==> config.mk <==
export PLATFORM = ihp-sg13g2
export DESIGN_NAME = mult_div_ctrl
export DESIGN_NICKNAME = d
export VERILOG_FILES = /design/src/rtl/cpu_defs_pkg.sv /design/src/rtl/op_timer.sv /design/src/rtl/mult_div_ctrl.sv
export SDC_FILE = /design/constraint.sdc
export NUM_CORES = 1
export LEC_CHECK = 0
export BUFFER_PORTS_ARGS = -buffer_cell sg13g2_buf_1
export CAP_MARGIN = 25
export CELL_PAD_IN_SITES_DETAIL_PLACEMENT = 1
export CELL_PAD_IN_SITES_GLOBAL_PLACEMENT = 2
export CORE_UTILIZATION = 35
export CTS_CLUSTER_SIZE = 7
export DETAILED_ROUTE_END_ITERATION = 12
export PLACE_DENSITY_LB_ADDON = 0.1
export SLEW_MARGIN = 20
export SYNTH_ARGS = -nofsm -noshare
export SYNTH_HDL_FRONTEND = slang
export SYNTH_HIERARCHICAL = 1
export SYNTH_SLANG_ARGS = --single-unit
export TNS_END_PERCENT = 50
==> constraint.sdc <==
create_clock -name i_clk -period 3.8 [get_ports i_clk]
set_input_delay 0.57 -clock i_clk [delete_from_list [all_inputs] [get_ports i_clk]]
set_output_delay 0.57 -clock i_clk [all_outputs]
set_load 0.1 [all_outputs]
==> src/rtl/cpu_defs_pkg.sv <==
// Shared definitions for the HI/LO multiply/divide sequencer.
//   - operation encodings seen on op_sel
//   - sequencer state encodings
//   - default abort timeout and timer width
//   - skips_unit(): tells whether an accepted operation retires without
//     starting the multiplier or the divider
package cpu_defs_pkg;

  localparam int DATA_W      = 32;
  localparam int TIMEOUT_DEF = 40;
  localparam int TIMER_W     = 6;

  typedef enum logic [1:0] {
    OP_MULT = 2'b00,
    OP_DIV  = 2'b01,
    OP_MTHI = 2'b10,
    OP_MTLO = 2'b11
  } op_e;

  typedef enum logic [1:0] {
    ST_IDLE  = 2'd0,
    ST_ISSUE = 2'd1,
    ST_WAIT  = 2'd2,
    ST_WRITE = 2'd3
  } state_e;

  // A multiply by zero has a known result, a divide by zero is an exception,
  // and moves to HI/LO need no arithmetic: none of these start a unit.
  function automatic logic skips_unit(input op_e op,
                                      input logic [DATA_W-1:0] a,
                                      input logic [DATA_W-1:0] b);
    case (op)
      OP_MULT: return (a == '0) || (b == '0);
      OP_DIV:  return (b == '0);
      default: return 1'b1;
    endcase
  endfunction

endpackage

==> src/rtl/op_timer.sv <==
// Abort timer for the WAIT state of mult_div_ctrl.
// Ports:
//   i_clk     clock
//   i_rst_n   asynchronous active-low reset
//   i_clear   zero the count (held in ISSUE)
//   i_enable  count this cycle (held in WAIT)
//   o_expired high in the enabled cycle whose increment reaches TIMEOUT,
//             i.e. the TIMEOUT-th WAIT cycle
module op_timer
  import cpu_defs_pkg::*;
#(
  parameter int TIMEOUT = TIMEOUT_DEF,
  parameter int CW      = TIMER_W
) (
  input  logic i_clk,
  input  logic i_rst_n,
  input  logic i_clear,
  input  logic i_enable,
  output logic o_expired
);

  logic [CW-1:0] r_cnt;

  assign o_expired = i_enable && (r_cnt == CW'(TIMEOUT - 1));

  always_ff @(posedge i_clk or negedge i_rst_n) begin
    if (!i_rst_n) begin
      r_cnt <= '0;
    end else if (i_clear) begin
      r_cnt <= '0;
    end else if (i_enable) begin
      r_cnt <= r_cnt + CW'(1);
    end
  end

endmodule

==> src/rtl/mult_div_ctrl.sv <==
// Sequencer between the control unit and the external multiplier/divider.
// Owns the architectural HI/LO registers.
// Ports:
//   i_clk, i_rst_n                clock, asynchronous active-low reset
//   i_op_valid, i_op_sel          request and operation (MULT/DIV/MTHI/MTLO)
//   i_op_a, i_op_b                operands (rs, rt); MTHI/MTLO use i_op_a only
//   o_op_ready                    high in IDLE; accept = i_op_valid & o_op_ready
//   o_busy                        stall, high outside IDLE
//   o_mult_start, o_div_start     one-cycle unit start pulses
//   o_unit_a, o_unit_b            latched operands presented to both units
//   i_mult_done/_hi/_lo           multiplier completion and product
//   i_div_done/_quot/_rem         divider completion and result
//   o_hi, o_lo                    HI/LO registers
//   o_done                        one-cycle retire pulse (written or aborted)
//   o_div_zero                    one-cycle divide-by-zero pulse, with o_done
//   o_err                         one-cycle timeout-abort pulse, with o_done
module mult_div_ctrl
  import cpu_defs_pkg::*;
#(
  parameter int TIMEOUT = TIMEOUT_DEF,
  parameter int CW      = TIMER_W
) (
  input  logic        i_clk,
  input  logic        i_rst_n,
  input  logic        i_op_valid,
  input  logic [1:0]  i_op_sel,
  input  logic [31:0] i_op_a,
  input  logic [31:0] i_op_b,
  output logic        o_op_ready,
  output logic        o_busy,
  output logic        o_mult_start,
  output logic        o_div_start,
  output logic [31:0] o_unit_a,
  output logic [31:0] o_unit_b,
  input  logic        i_mult_done,
  input  logic [31:0] i_mult_hi,
  input  logic [31:0] i_mult_lo,
  input  logic        i_div_done,
  input  logic [31:0] i_div_quot,
  input  logic [31:0] i_div_rem,
  output logic [31:0] o_hi,
  output logic [31:0] o_lo,
  output logic        o_done,
  output logic        o_div_zero,
  output logic        o_err
);

  state_e             r_state;
  op_e                r_op_sel;
  logic [DATA_W-1:0]  r_op_a;
  logic [DATA_W-1:0]  r_op_b;
  logic [DATA_W-1:0]  r_hi;
  logic [DATA_W-1:0]  r_lo;
  logic               r_mult_start;
  logic               r_div_start;
  logic               r_done;
  logic               r_div_zero;
  logic               r_err;

  op_e                w_op_in;
  logic               w_accept;
  logic               w_unit_done;
  logic               w_tmr_clear;
  logic               w_tmr_en;
  logic               w_expired;

  assign w_op_in  = op_e'(i_op_sel);
  assign w_accept = i_op_valid && (r_state == ST_IDLE);

  // Only the unit that was started is listened to; the other one's done is
  // meaningless for this operation.
  assign w_unit_done = (r_op_sel == OP_MULT) ? i_mult_done : i_div_done;

  assign w_tmr_clear = (r_state == ST_ISSUE);
  assign w_tmr_en    = (r_state == ST_WAIT);

  op_timer #(
    .TIMEOUT (TIMEOUT),
    .CW      (CW)
  ) u_op_timer (
    .i_clk     (i_clk),
    .i_rst_n   (i_rst_n),
    .i_clear   (w_tmr_clear),
    .i_enable  (w_tmr_en),
    .o_expired (w_expired)
  );

  // Operand latch: data only, loaded on accept and then held stable on the
  // unit operand outputs until the next accept.
  always_ff @(posedge i_clk) begin
    if (w_accept) begin
      r_op_a <= i_op_a;
      r_op_b <= i_op_b;
    end
  end

  always_ff @(posedge i_clk or negedge i_rst_n) begin
    if (!i_rst_n) begin
      r_state      <= ST_IDLE;
      r_op_sel     <= OP_MULT;
      r_hi         <= '0;
      r_lo         <= '0;
      r_mult_start <= 1'b0;
      r_div_start  <= 1'b0;
      r_done       <= 1'b0;
      r_div_zero   <= 1'b0;
      r_err        <= 1'b0;
    end else begin
      r_mult_start <= 1'b0;
      r_div_start  <= 1'b0;
      r_done       <= 1'b0;
      r_div_zero   <= 1'b0;
      r_err        <= 1'b0;

      case (r_state)
        ST_IDLE: begin
          if (i_op_valid) begin
            r_op_sel <= w_op_in;
            if (skips_unit(w_op_in, i_op_a, i_op_b)) begin
              // Retire next cycle; HI/LO written now so WRITE shows them.
              r_state <= ST_WRITE;
              r_done  <= 1'b1;
              case (w_op_in)
                OP_MTHI: r_hi <= i_op_a;
                OP_MTLO: r_lo <= i_op_a;
                OP_MULT: begin
                  r_hi <= '0;
                  r_lo <= '0;
                end
                OP_DIV:  r_div_zero <= 1'b1;
              endcase
            end else begin
              r_state      <= ST_ISSUE;
              r_mult_start <= (w_op_in == OP_MULT);
              r_div_start  <= (w_op_in == OP_DIV);
            end
          end
        end

        ST_ISSUE: begin
          r_state <= ST_WAIT;
        end

        ST_WAIT: begin
          // A done in the expiry cycle still wins over the abort.
          if (w_unit_done) begin
            r_state <= ST_WRITE;
            r_done  <= 1'b1;
            if (r_op_sel == OP_MULT) begin
              r_hi <= i_mult_hi;
              r_lo <= i_mult_lo;
            end else begin
              r_hi <= i_div_rem;
              r_lo <= i_div_quot;
            end
          end else if (w_expired) begin
            r_state <= ST_IDLE;
            r_done  <= 1'b1;
            r_err   <= 1'b1;
          end
        end

        ST_WRITE: begin
          r_state <= ST_IDLE;
        end

        default: begin
          r_state <= ST_IDLE;
        end
      endcase
    end
  end

  assign o_op_ready   = (r_state == ST_IDLE);
  assign o_busy       = (r_state != ST_IDLE);
  assign o_mult_start = r_mult_start;
  assign o_div_start  = r_div_start;
  assign o_unit_a     = r_op_a;
  assign o_unit_b     = r_op_b;
  assign o_hi         = r_hi;
  assign o_lo         = r_lo;
  assign o_done       = r_done;
  assign o_div_zero   = r_div_zero;
  assign o_err        = r_err;

endmodule

==> flow_summary.rst, run 1 <==
.. list-table::
   :header-rows: 1

   * - Metric
     - Value
   * - Number of nets still failing antenna checks after routing
     - 0
   * - Tapcell Cnt
     - 0
   * - HPWL after detailed placement
     - 33.56 mm
   * - Count of pins over their slew limit
     - 0
   * - Crit path max fanout
     - 8
   * - Start-to-end type of the worst setup path
     - input pin to flip-flop
   * - Vias per cell
     - 5.828
   * - TritonCTS clock tree
     - built
   * - Count of routing violations after the opening detailed-route iteration
     - 339
   * - Clock H-tree levels
     - 5
   * - Area contributors post-synth
     - dfrbpq_1 (54%), mux2_1 (18%), a22oi_1 (11%)
   * - Area occupied by multi-input gates
     - 5111 sq um
   * - Sequential cell fraction of total power
     - 33.8%
   * - Hold Path Class
     - flip-flop to flip-flop
   * - Final critical-path share of the clock period
     - 62.52%
   * - Die Outline Area
     - 51930 sq um
   * - Wire length of the first global-routing pass
     - 57.75 mm
   * - Distinct cells, synth
     - 32
   * - # Max-Cap Violations
     - 0
   * - Number of global-route vias before repair
     - 7293
   * - Hold Path Cell Cnt
     - 2
   * - Origin of the critical flop-to-flop path
     - r_op_sel[0]
   * - Number of cells on the worst reg-to-reg path
     - 9
   * - Worst path max stage delay
     - 0.33 ns
   * - Number of buffers on the longest clock path
     - 3
   * - Final estimated routing congestion in global placement
     - 0.6006
   * - Slowest cell on the critical path
     - nor4_1
   * - Post-CTS sizing
     - 0
   * - Synth cell count leaders
     - dfrbpq_1 (143), mux2_1 (130), a22oi_1 (128), nor2_1 (78), buf_1 (23)
   * - Library cell appearing most often on the critical path
     - buf_1
   * - Die extent in x
     - 227.9 um
   * - Initial antenna violation count
     - 0
   * - Proportion of power drawn by combinational gates
     - 47.8%
   * - Post-route setup TNS
     - 0 ns
   * - Worst R2R Setup Slack
     - 1.54 ns
   * - TritonCTS Sinks
     - 143
   * - Initial Util
     - 35.80%
   * - Floorplan core area
     - 36380 sq um
   * - # nets final
     - 1280
   * - Clock insertion delay at the later pin of the skew report
     - 0.37 ns
   * - Reg clk slew, reported paths
     - 0.03 ns
   * - Post-Place Setup Slack
     - 1.076 ns
   * - Number of clock buffers inserted by TritonCTS
     - 49
   * - Switching fraction of total power
     - 44.78%
   * - Unrepaired setup endpoints after global routing
     - no
   * - Number of hold violations in the final report
     - 0
   * - Final wirelength
     - 39.69 mm
   * - Ys flop type
     - dfrbpq_1
   * - Cell area after layout
     - 17220 sq um
   * - Number of top-level pins
     - 334
   * - Total internal power
     - 5.421 mW
   * - Cell family with the largest share of critical-path delay
     - simple AND/OR/NAND/NOR gates
   * - Most frequent cell after synthesis
     - dfrbpq_1
   * - Number of iterations in the first detailed-routing pass
     - 4
   * - Average wire per standard cell
     - 36.28 um
   * - Clock share of power
     - 18.4%
   * - Diodes inserted
     - 0
   * - Series of cell instances along the critical path
     - buf_1 -> nor4_1 -> nand4_1 -> nor4_2 -> o21ai_1 -> a21oi_2 -> buf_1 -> buf_1 -> buf_1 -> a22oi_1
   * - Required time of the worst setup path
     - 4.03 ns
   * - Final WS setup
     - 1.424 ns
   * - Post-synth top area share
     - 53.82%
   * - Post-synthesis sequential element count
     - 143
   * - Cell Area, Placed
     - 15630 sq um
   * - Hold worst-path end
     - r_op_sel[0]
   * - Layout cell share with drive strength beyond 1
     - 5.941%
   * - Number of buffers inserted by hold repair at cts
     - 0
   * - Startpoint type of the worst setup path
     - input pin
   * - Synth-to-Final Area Change
     - 32.21%
   * - Sequential cell area
     - 7005 sq um
   * - Placement Rows
     - 50
   * - Post-synthesis sequential area ratio
     - 53.82%
   * - Worst flop-to-flop path endpoint
     - o_lo[5]
   * - Pin count of the biggest net entering global routing
     - 17
   * - Failing checks
     - fanout limit
   * - Maximum clock skew at final layout
     - 0.005445 ns
   * - Number of DRC violations after detailed routing
     - 0
   * - Net switching power of the design
     - 4.396 mW
   * - Maximum vdd drop
     - 13550 uV
   * - Chip Height
     - 227.9 um
   * - Number of warnings printed during yosys synthesis
     - 4
   * - Remaining max-slew budget at the tightest pin
     - 74.48%
   * - Count of buffers inserted at the top-level ports
     - 333
   * - Slew @ Worst Pin
     - 0.6400 ns
   * - Post-synthesis area per instance
     - 21.42 sq um
   * - Status
     - complete, but fails checks
   * - Power density normalized to cell area
     - 570.3 nW/um^2
   * - Total of fill cells in the finished design
     - 2486
   * - Buffer cell driving the clock tree root
     - buf_8
   * - Grt ovf
     - 0
   * - Total track usage
     - 9.998%
   * - Launch point of the worst hold path
     - r_op_sel[0]
   * - Number of buffers inserted by post-CTS setup repair
     - 0
   * - Post-synth top area cell
     - dfrbpq_1
   * - Shortest period the worst path allows
     - 2.376 ns
   * - Synthesized instance count
     - 608
   * - Critical Path End Type
     - flip-flop
   * - # setup viols final
     - 0
   * - Buf/Inv on CP
     - 4
   * - Cell leakage power
     - 1205 nW
   * - Fmax
     - 420.9 MHz
   * - Signal arrival time at the worst endpoint
     - 2.61 ns
   * - Mapped cell area
     - 13020 sq um
   * - Pins over their fanout limit
     - 1
   * - Vias
     - 6376
## power by group through the flow
stage | logic, mW | clock network, mW | registers, mW
after CTS | 4.72 | 1.83 | 3.34
after floorplan | 1.57 | 0 | 5.59
after global routing | 4.95 | 1.90 | 3.39
final | 4.69 | 1.81 | 3.32
after global placement | 4.66 | 0 | 3.32
after detailed placement | 4.71 | 0 | 3.35
## sequential cells by signal, indices dropped and copies added, names as in the netlist
name,cells
o_div_start,1
o_div_zero,1
o_done,1
o_err,1
o_hi,32
o_lo,32
o_mult_start,1
o_unit_a,32
o_unit_b,32
r_op_sel,2
r_state,2
u_op_timer/r_cnt,6
## tightest hold or removal path, stage by stage, from the launching register on
cell	delay [ns]
dfrbpq_1	0.17
nand2_1	0.04
nand2_1	0.05
## cells by family (layout without fill, tap and decap cells)
logic type,after synthesis,after routing,synth area share (%)
XOR/XNOR,5,5,0.5575
AND/OR/NAND/NOR,124,124,8.781
other,1,64,0.05575
multiplexers,130,130,18.12
AO/OA/AOI/OAI,142,142,11.77
buffers and inverters,63,486,6.900
flip-flops,143,143,53.82
## metal layers
layer   wire, um  GRT usage, %
Metal2     20230         23.30
Metal4       320             0
Metal3     19140         17.23
Metal5         0             0
## cell type report
| type | instances | area share [%] |
|---|---|---|
| Inverter | 9 | 0.2951 |
| Sequential cell | 143 | 40.69 |
| Clock buffer | 49 | 8.736 |
| Clock inverter | 15 | 0.4742 |
| Timing Repair Buffer | 413 | 17.42 |
| Multi-Input combinational cell | 401 | 29.69 |
| Tie cell | 64 | 2.698 |
## per-stage QoR
step | util, % | power, mW | hold WS, ns | instances
final | 47.33 | 9.818 | 0.2953 | 1094
after global routing | 47.33 | 10.25 | 0.3020 | 1094
after CTS | 47.33 | 9.890 | 0.2956 | 1094
after detailed placement | 42.97 | 8.060 | 0.2879 | 1030
after global placement | 42.97 | 7.983 | 0.2745 | 1030
after floorplan | - | 7.164 | 0.2626 | 671
## cells in the final DEF, fill, tap and decap left out, types with 7 or more instances in the layout
| cell type | count |
|---|---|
| inv_1 | 23 |
| buf_8 | 33 |
| o21ai_1 | 8 |
| nand2_1 | 7 |
| buf_1 | 412 |
| buf_16 | 16 |
| mux2_1 | 130 |
| dfrbpq_1 | 143 |
| nor4_1 | 8 |
| tiehi | 64 |
| a22oi_1 | 128 |
| nor2_1 | 78 |
| nor4_2 | 11 |
## worst max path at each step
stage	startpoint	end	slack, ns	depth (start not counted)
3_3_place_gp	i_op_a[25]	o_hi[15]	1.17	10
2_1_floorplan	r_state[0]	o_busy	1.67	3
3_5_place_dp	i_op_a[25]	o_hi[9]	1.08	10
6_report	i_op_a[25]	o_hi[9]	1.42	10
4_1_cts	i_op_a[25]	o_hi[9]	1.46	10
5_1_grt	i_op_a[25]	o_hi[9]	1.24	10
Power figures use the tool's default switching activity.
==> run 2: changes to the inputs <==
Settings changed: CORE_UTILIZATION 35 to 29.
Clock period 3.8 ns to 2 ns, I/O delays scaled along.
==> flow_summary.rst, run 2 (synthesized netlist as in run 1, its figures left out) <==
.. list-table::
   :header-rows: 1

   * - Metric
     - Value
   * - Average wire per standard cell
     - 36.74 um
   * - Cell leakage power
     - 1664 nW
   * - Number of nets still failing antenna checks after routing
     - 0
   * - Post-Place Setup Slack
     - 0.09555 ns
   * - Initial Util
     - 29.66%
   * - Power density normalized to cell area
     - 1077 nW/um^2
   * - Remaining max-slew budget at the tightest pin
     - 80.73%
   * - Launch point of the worst hold path
     - i_op_b[28]
   * - Total track usage
     - 8.816%
   * - # setup viols final
     - 0
   * - Start-to-end type of the worst setup path
     - input pin to flip-flop
   * - Maximum clock skew at final layout
     - 0.005399 ns
   * - Cell family with the largest share of critical-path delay
     - simple AND/OR/NAND/NOR gates
   * - Worst R2R Setup Slack
     - 0.56 ns
   * - TritonCTS Sinks
     - 143
   * - Count of pins over their slew limit
     - 0
   * - Origin of the critical flop-to-flop path
     - r_op_sel[0]
   * - Series of cell instances along the critical path
     - buf_1 -> nor4_1 -> nand4_1 -> nor4_2 -> or2_2 -> nand3_1 -> buf_4 -> buf_1 -> a22oi_1
   * - Grt ovf
     - 0
   * - Shortest period the worst path allows
     - 1.498 ns
   * - Vias per cell
     - 5.660
   * - Hold Path Cell Cnt
     - 2
   * - Pin count of the biggest net entering global routing
     - 17
   * - Signal arrival time at the worst endpoint
     - 1.73 ns
   * - Hold Path Class
     - input pin to flip-flop
   * - # nets final
     - 1302
   * - Maximum vdd drop
     - 19870 uV
   * - Number of placed cells counting well taps
     - 1052
   * - Sequential cell area
     - 7005 sq um
   * - Floorplan core area
     - 43910 sq um
   * - Initial antenna violation count
     - 0
   * - Slowest cell on the critical path
     - nor4_1
   * - Failing checks
     - fanout limit
   * - Most used cells in the layout excluding fill and tap cells
     - buf_1 (411), dfrbpq_1 (143), mux2_1 (130), a22oi_1 (128), nor2_1 (78)
   * - Crit path depth
     - 9
   * - Placement Rows
     - 55
   * - Number of buffers inserted by hold repair at cts
     - 0
   * - Worst setup startpoint
     - i_op_a[16]
   * - Critical Path End Type
     - flip-flop
   * - Number of DRC violations after detailed routing
     - 0
   * - Wire length of the first global-routing pass
     - 58.77 mm
   * - Number of cells in the finished layout apart from fillers
     - 1116
   * - Most common library cell in the layout ignoring fill and taps
     - buf_1
   * - Area occupied by multi-input gates
     - 5111 sq um
   * - Startpoint type of the worst setup path
     - input pin
   * - Total of fill cells in the finished design
     - 3049
   * - TritonCTS clock tree
     - built
   * - Layout cell share with drive strength beyond 1
     - 7.885%
   * - Reg clk slew, reported paths
     - 0.03 ns
   * - Cell area after layout
     - 17550 sq um
   * - Slew @ Worst Pin
     - 0.4832 ns
   * - Total power
     - 18.90 mW
   * - Die extent in x
     - 246.9 um
   * - Tapcell Cnt
     - 0
   * - Required time of the worst setup path
     - 2.24 ns
   * - Number of buffers inserted by post-CTS setup repair
     - 0
   * - Library cell appearing most often on the critical path
     - buf_1
   * - Buffer cell driving the clock tree root
     - buf_8
   * - Clock insertion delay at the later pin of the skew report
     - 0.37 ns
   * - Count of buffers inserted at the top-level ports
     - 333
   * - Number of iterations in the first detailed-routing pass
     - 4
   * - Final estimated routing congestion in global placement
     - 0.5851
   * - Chip Height
     - 246.9 um
   * - Clock H-tree levels
     - 5
   * - Cell Area, Placed
     - 15970 sq um
   * - # Max-Cap Violations
     - 0
   * - Post-CTS sizing
     - 0
   * - Number of cells on the worst reg-to-reg path
     - 7
   * - Number of clock buffers inserted by TritonCTS
     - 49
   * - Pins over their fanout limit
     - 1
   * - Final critical-path share of the clock period
     - 74.89%
   * - Final wirelength
     - 41.00 mm
   * - Crit path max fanout
     - 6
   * - Vias
     - 6317
   * - Diodes inserted
     - 0
   * - Die Outline Area
     - 60960 sq um
   * - Number of buffers on the longest clock path
     - 3
   * - Unrepaired setup endpoints after global routing
     - no
   * - Number of top-level pins
     - 334
   * - Final WS setup
     - 0.5021 ns
   * - Post-route setup TNS
     - 0 ns
   * - Worst path max stage delay
     - 0.27 ns
   * - Buf/Inv on CP
     - 3
   * - Fmax
     - 667.6 MHz
   * - Status
     - complete, but fails checks
   * - HPWL after detailed placement
     - 34.10 mm
   * - Number of hold violations in the final report
     - 0
   * - Number of global-route vias before repair
     - 7278
   * - Synth-to-Final Area Change
     - 34.79%
   * - Count of routing violations after the opening detailed-route iteration
     - 204
[run 2: cell count changes in the layout (fill, tap and decap cells not counted)]
cell	previous run	this run
buf_2	1	11
buf_8	33	40
buf_4	0	6
buf_1	412	411
[run 2: area by class of cell]
type	count	area share (%)
repair buffers	435	19.00
clock inverters	15	0.4652
multi-input cells	401	29.12
flip-flops and latches	143	39.91
inverters	9	0.2894
clock buffers	49	8.569
tie cells	64	2.646
[run 2: where the power goes]
group	total, mW	internal, mW	switching [mW]
registers	6.29	5.83	0.453
clock network	3.47	2.39	1.07
logic	9.15	2.26	6.88
total	18.9	10.5	8.41
[run 2: per-layer routing]
metal / wire (um) / vias to the layer above / global-route usage, %
Metal5: 0 / - / 0
Metal4: 121 / 0 / 0
Metal3: 20290 / 26 / 15.60
Metal2: 20580 / 2956 / 20.04
Metal1: - / 3335 / -
[run 2: final timing paths]
path                           endpoint
setup / recovery               o_hi[25]
hold / removal             o_unit_b[28]
setup reg to reg               o_hi[21]
hold reg to reg             r_op_sel[1]
max in group asynchronous       o_lo[5]
min in group asynchronous    o_div_zero
[run 2: worst register-to-register path: stages, from the launching register on]
cell and delay (ns):
dfrbpq_1 0.17, nor2_1 0.10, buf_4 0.17, buf_2 0.18, buf_1 0.25, mux2_1 0.22
a22oi_1 0.12, a22oi_1 0.10
[run 2: through the flow]
| stage | util [%] | hold slack, ns |
|---|---|---|
| floorplan | - | 0.2626 |
| global placement | 36.36 | 0.2783 |
| detailed placement | 36.36 | 0.2813 |
| CTS | 39.98 | 0.1143 |
| global route | 39.98 | 0.1196 |
| finish | 39.98 | 0.1381 |
==> run 3: changes to the inputs <==
Settings changed: CORE_UTILIZATION 29 to 32.
Clock period 2 ns to 1.4 ns, I/O delays scaled along.
==> flow_summary.rst, run 3 (synthesized netlist as in run 1, its figures left out) <==
.. list-table::
   :header-rows: 1

   * - Metric
     - Value
   * - Status
     - complete, but fails checks
   * - Failing checks
     - fanout limit
   * - Post-Place Setup Slack
     - -0.4491 ns
   * - Most common library cell in the layout ignoring fill and taps
     - buf_1
   * - Fmax
     - 771.1 MHz
   * - Placement Rows
     - 52
   * - Number of buffers inserted by hold repair at cts
     - 0
   * - Number of buffers on the longest clock path
     - 3
   * - Worst hold slack
     - 0.04805 ns
   * - TritonCTS clock tree
     - built
   * - Final estimated routing congestion in global placement
     - 0.5902
   * - Maximum vdd drop
     - 20400 uV
   * - Area occupied by multi-input gates
     - 5158 sq um
   * - Metal3 wire length
     - 20.04 mm
   * - Total power
     - 27.48 mW
   * - Total track usage
     - 9.581%
   * - Shortest period the worst path allows
     - 1.297 ns
   * - Startpoint type of the worst setup path
     - flip-flop
   * - Number of top-level pins
     - 334
   * - Synth-to-Final Area Change
     - 41.63%
   * - Slew @ Worst Pin
     - 0.4823 ns
   * - Required time of the worst setup path
     - 1.19 ns
   * - Initial antenna violation count
     - 0
   * - Remaining max-slew budget at the tightest pin
     - 80.77%
   * - Sequential cell area
     - 7005 sq um
   * - Count of routing violations after the opening detailed-route iteration
     - 234
   * - Cell leakage power
     - 1340 nW
   * - Crit path to
     - o_op_ready
   * - Wire length on Metal2
     - 21.28 mm
   * - # setup viols final
     - 0
   * - Chip Height
     - 236.7 um
   * - Worst R2R Setup Slack
     - 0.11 ns
   * - Most used cells in the layout excluding fill and tap cells
     - buf_1 (440), dfrbpq_1 (143), mux2_1 (130), a22oi_1 (128), nor2_1 (76)
   * - Reg clk slew, reported paths
     - 0.03 ns
   * - Number of DRC violations after detailed routing
     - 0
   * - Maximum clock skew at final layout
     - 0.004488 ns
   * - Count of pins over their slew limit
     - 0
   * - Tapcell Cnt
     - 0
   * - Hold Path Class
     - input pin to flip-flop
   * - Layout cell share with drive strength beyond 1
     - 12.06%
   * - Number of placed cells counting well taps
     - 1129
   * - Worst path max stage delay
     - 0.25 ns
   * - Final wirelength
     - 41.52 mm
   * - Number of global-route vias before repair
     - 7580
   * - Slowest cell on the critical path
     - buf_2
   * - Average wire per standard cell
     - 34.77 um
   * - Signal arrival time at the worst endpoint
     - 1.09 ns
   * - HPWL after detailed placement
     - 34.41 mm
   * - Clock insertion delay at the later pin of the skew report
     - 0.37 ns
   * - Series of cell instances along the critical path
     - buf_1 -> nor2_2 -> buf_2
   * - Final critical-path share of the clock period
     - 92.63%
   * - Worst setup startpoint
     - r_state[0]
   * - Initial Util
     - 32.94%
   * - Number of hold violations in the final report
     - 0
   * - Die Outline Area
     - 56040 sq um
   * - Number of clock buffers inserted by TritonCTS
     - 49
   * - Pin count of the biggest net entering global routing
     - 17
   * - Power density normalized to cell area
     - 1490 nW/um^2
   * - Origin of the critical flop-to-flop path
     - r_op_sel[0]
   * - Pins over their fanout limit
     - 1
   * - Number of iterations in the first detailed-routing pass
     - 4
   * - Start-to-end type of the worst setup path
     - flip-flop to output port
   * - # nets final
     - 1380
   * - Count of buffers inserted at the top-level ports
     - 333
   * - Total of fill cells in the finished design
     - 2704
   * - Length of routed Metal4 wiring
     - 195 um
   * - Floorplan core area
     - 39530 sq um
   * - Critical Path End Type
     - output port
   * - Vias per cell
     - 5.576
   * - Final WS setup
     - 0.1031 ns
   * - # Max-Cap Violations
     - 0
   * - Unrepaired setup endpoints after global routing
     - no
   * - Wire length of the first global-routing pass
     - 58.98 mm
   * - Number of cells on the worst reg-to-reg path
     - 7
   * - Vias
     - 6658
   * - Diodes inserted
     - 0
   * - Die extent in x
     - 236.7 um
   * - Worst flop-to-flop path endpoint
     - o_lo[1]
   * - Grt ovf
     - 0
   * - Buffer cell driving the clock tree root
     - buf_8
   * - TritonCTS Sinks
     - 143
   * - Clock H-tree levels
     - 5
   * - Number of nets still failing antenna checks after routing
     - 0
   * - Number of cells in the finished layout apart from fillers
     - 1194
   * - Crit path max fanout
     - 7
## run 3: what timing repair did
action                                  4_1_cts  5_1_grt
cloned                                        0        0
pin swaps                                     0        1
endpoints found under the setup margin       30       64
setup buffers                                 0        1
gates resized for setup                       1       11
## run 3: metrics by stage
step | cell area [sq um] | utilization (%) | setup TNS, ns
after floorplan | 13500 | - | 0
after global placement | 16780 | 42.45 | -21.67
after detailed placement | 16780 | 42.45 | -25.74
after CTS | 18380 | 46.48 | 0
after global routing | 18440 | 46.65 | 0
final | 18440 | 46.65 | 0
## run 3: worst min path at each step
stage                   end  slack [ns]  depth (start not counted)        start
2_1_floorplan   r_op_sel[1]        0.26                          2  r_op_sel[1]
3_3_place_gp    r_op_sel[1]        0.28                          2  r_op_sel[1]
3_5_place_dp    r_op_sel[1]        0.28                          2  r_op_sel[1]
4_1_cts         o_unit_b[8]        0.03                          2    i_op_b[8]
5_1_grt        o_mult_start        0.02                          2  i_op_sel[1]
6_report       o_mult_start        0.05                          2  i_op_sel[1]
## run 3: layout make-up
| class | instances | area share, % |
|---|---|---|
| Sequential cell | 143 | 37.98 |
| Clock inverter | 15 | 0.4427 |
| Inverter | 9 | 0.2853 |
| Tie cell | 64 | 2.518 |
| Clock buffer | 49 | 8.155 |
| Multi-Input combinational cell | 401 | 27.97 |
| Timing Repair Buffer | 513 | 22.65 |
## run 3: power by group
part,switching (mW),internal [mW]
clock network,1.52,3.42
registers,0.665,8.34
logic,9.95,3.60
## run 3: critical path, delay by kind of cell (launching register included)
| family | cells | cell delay (ns) |
|---|---|---|
| buffers and inverters | 2 | 0.39 |
| flip-flops | 1 | 0.17 |
| AND/OR/NAND/NOR | 1 | 0.14 |
## run 3: metal layers
layer / vias up / part of all wire, % / GRT usage (%)
Metal5: - / 0 / 0
Metal1: 3486 / - / -
Metal4: 0 / 0.47 / 0
Metal2: 3150 / 51 / 22.58
Metal3: 22 / 48 / 16.31
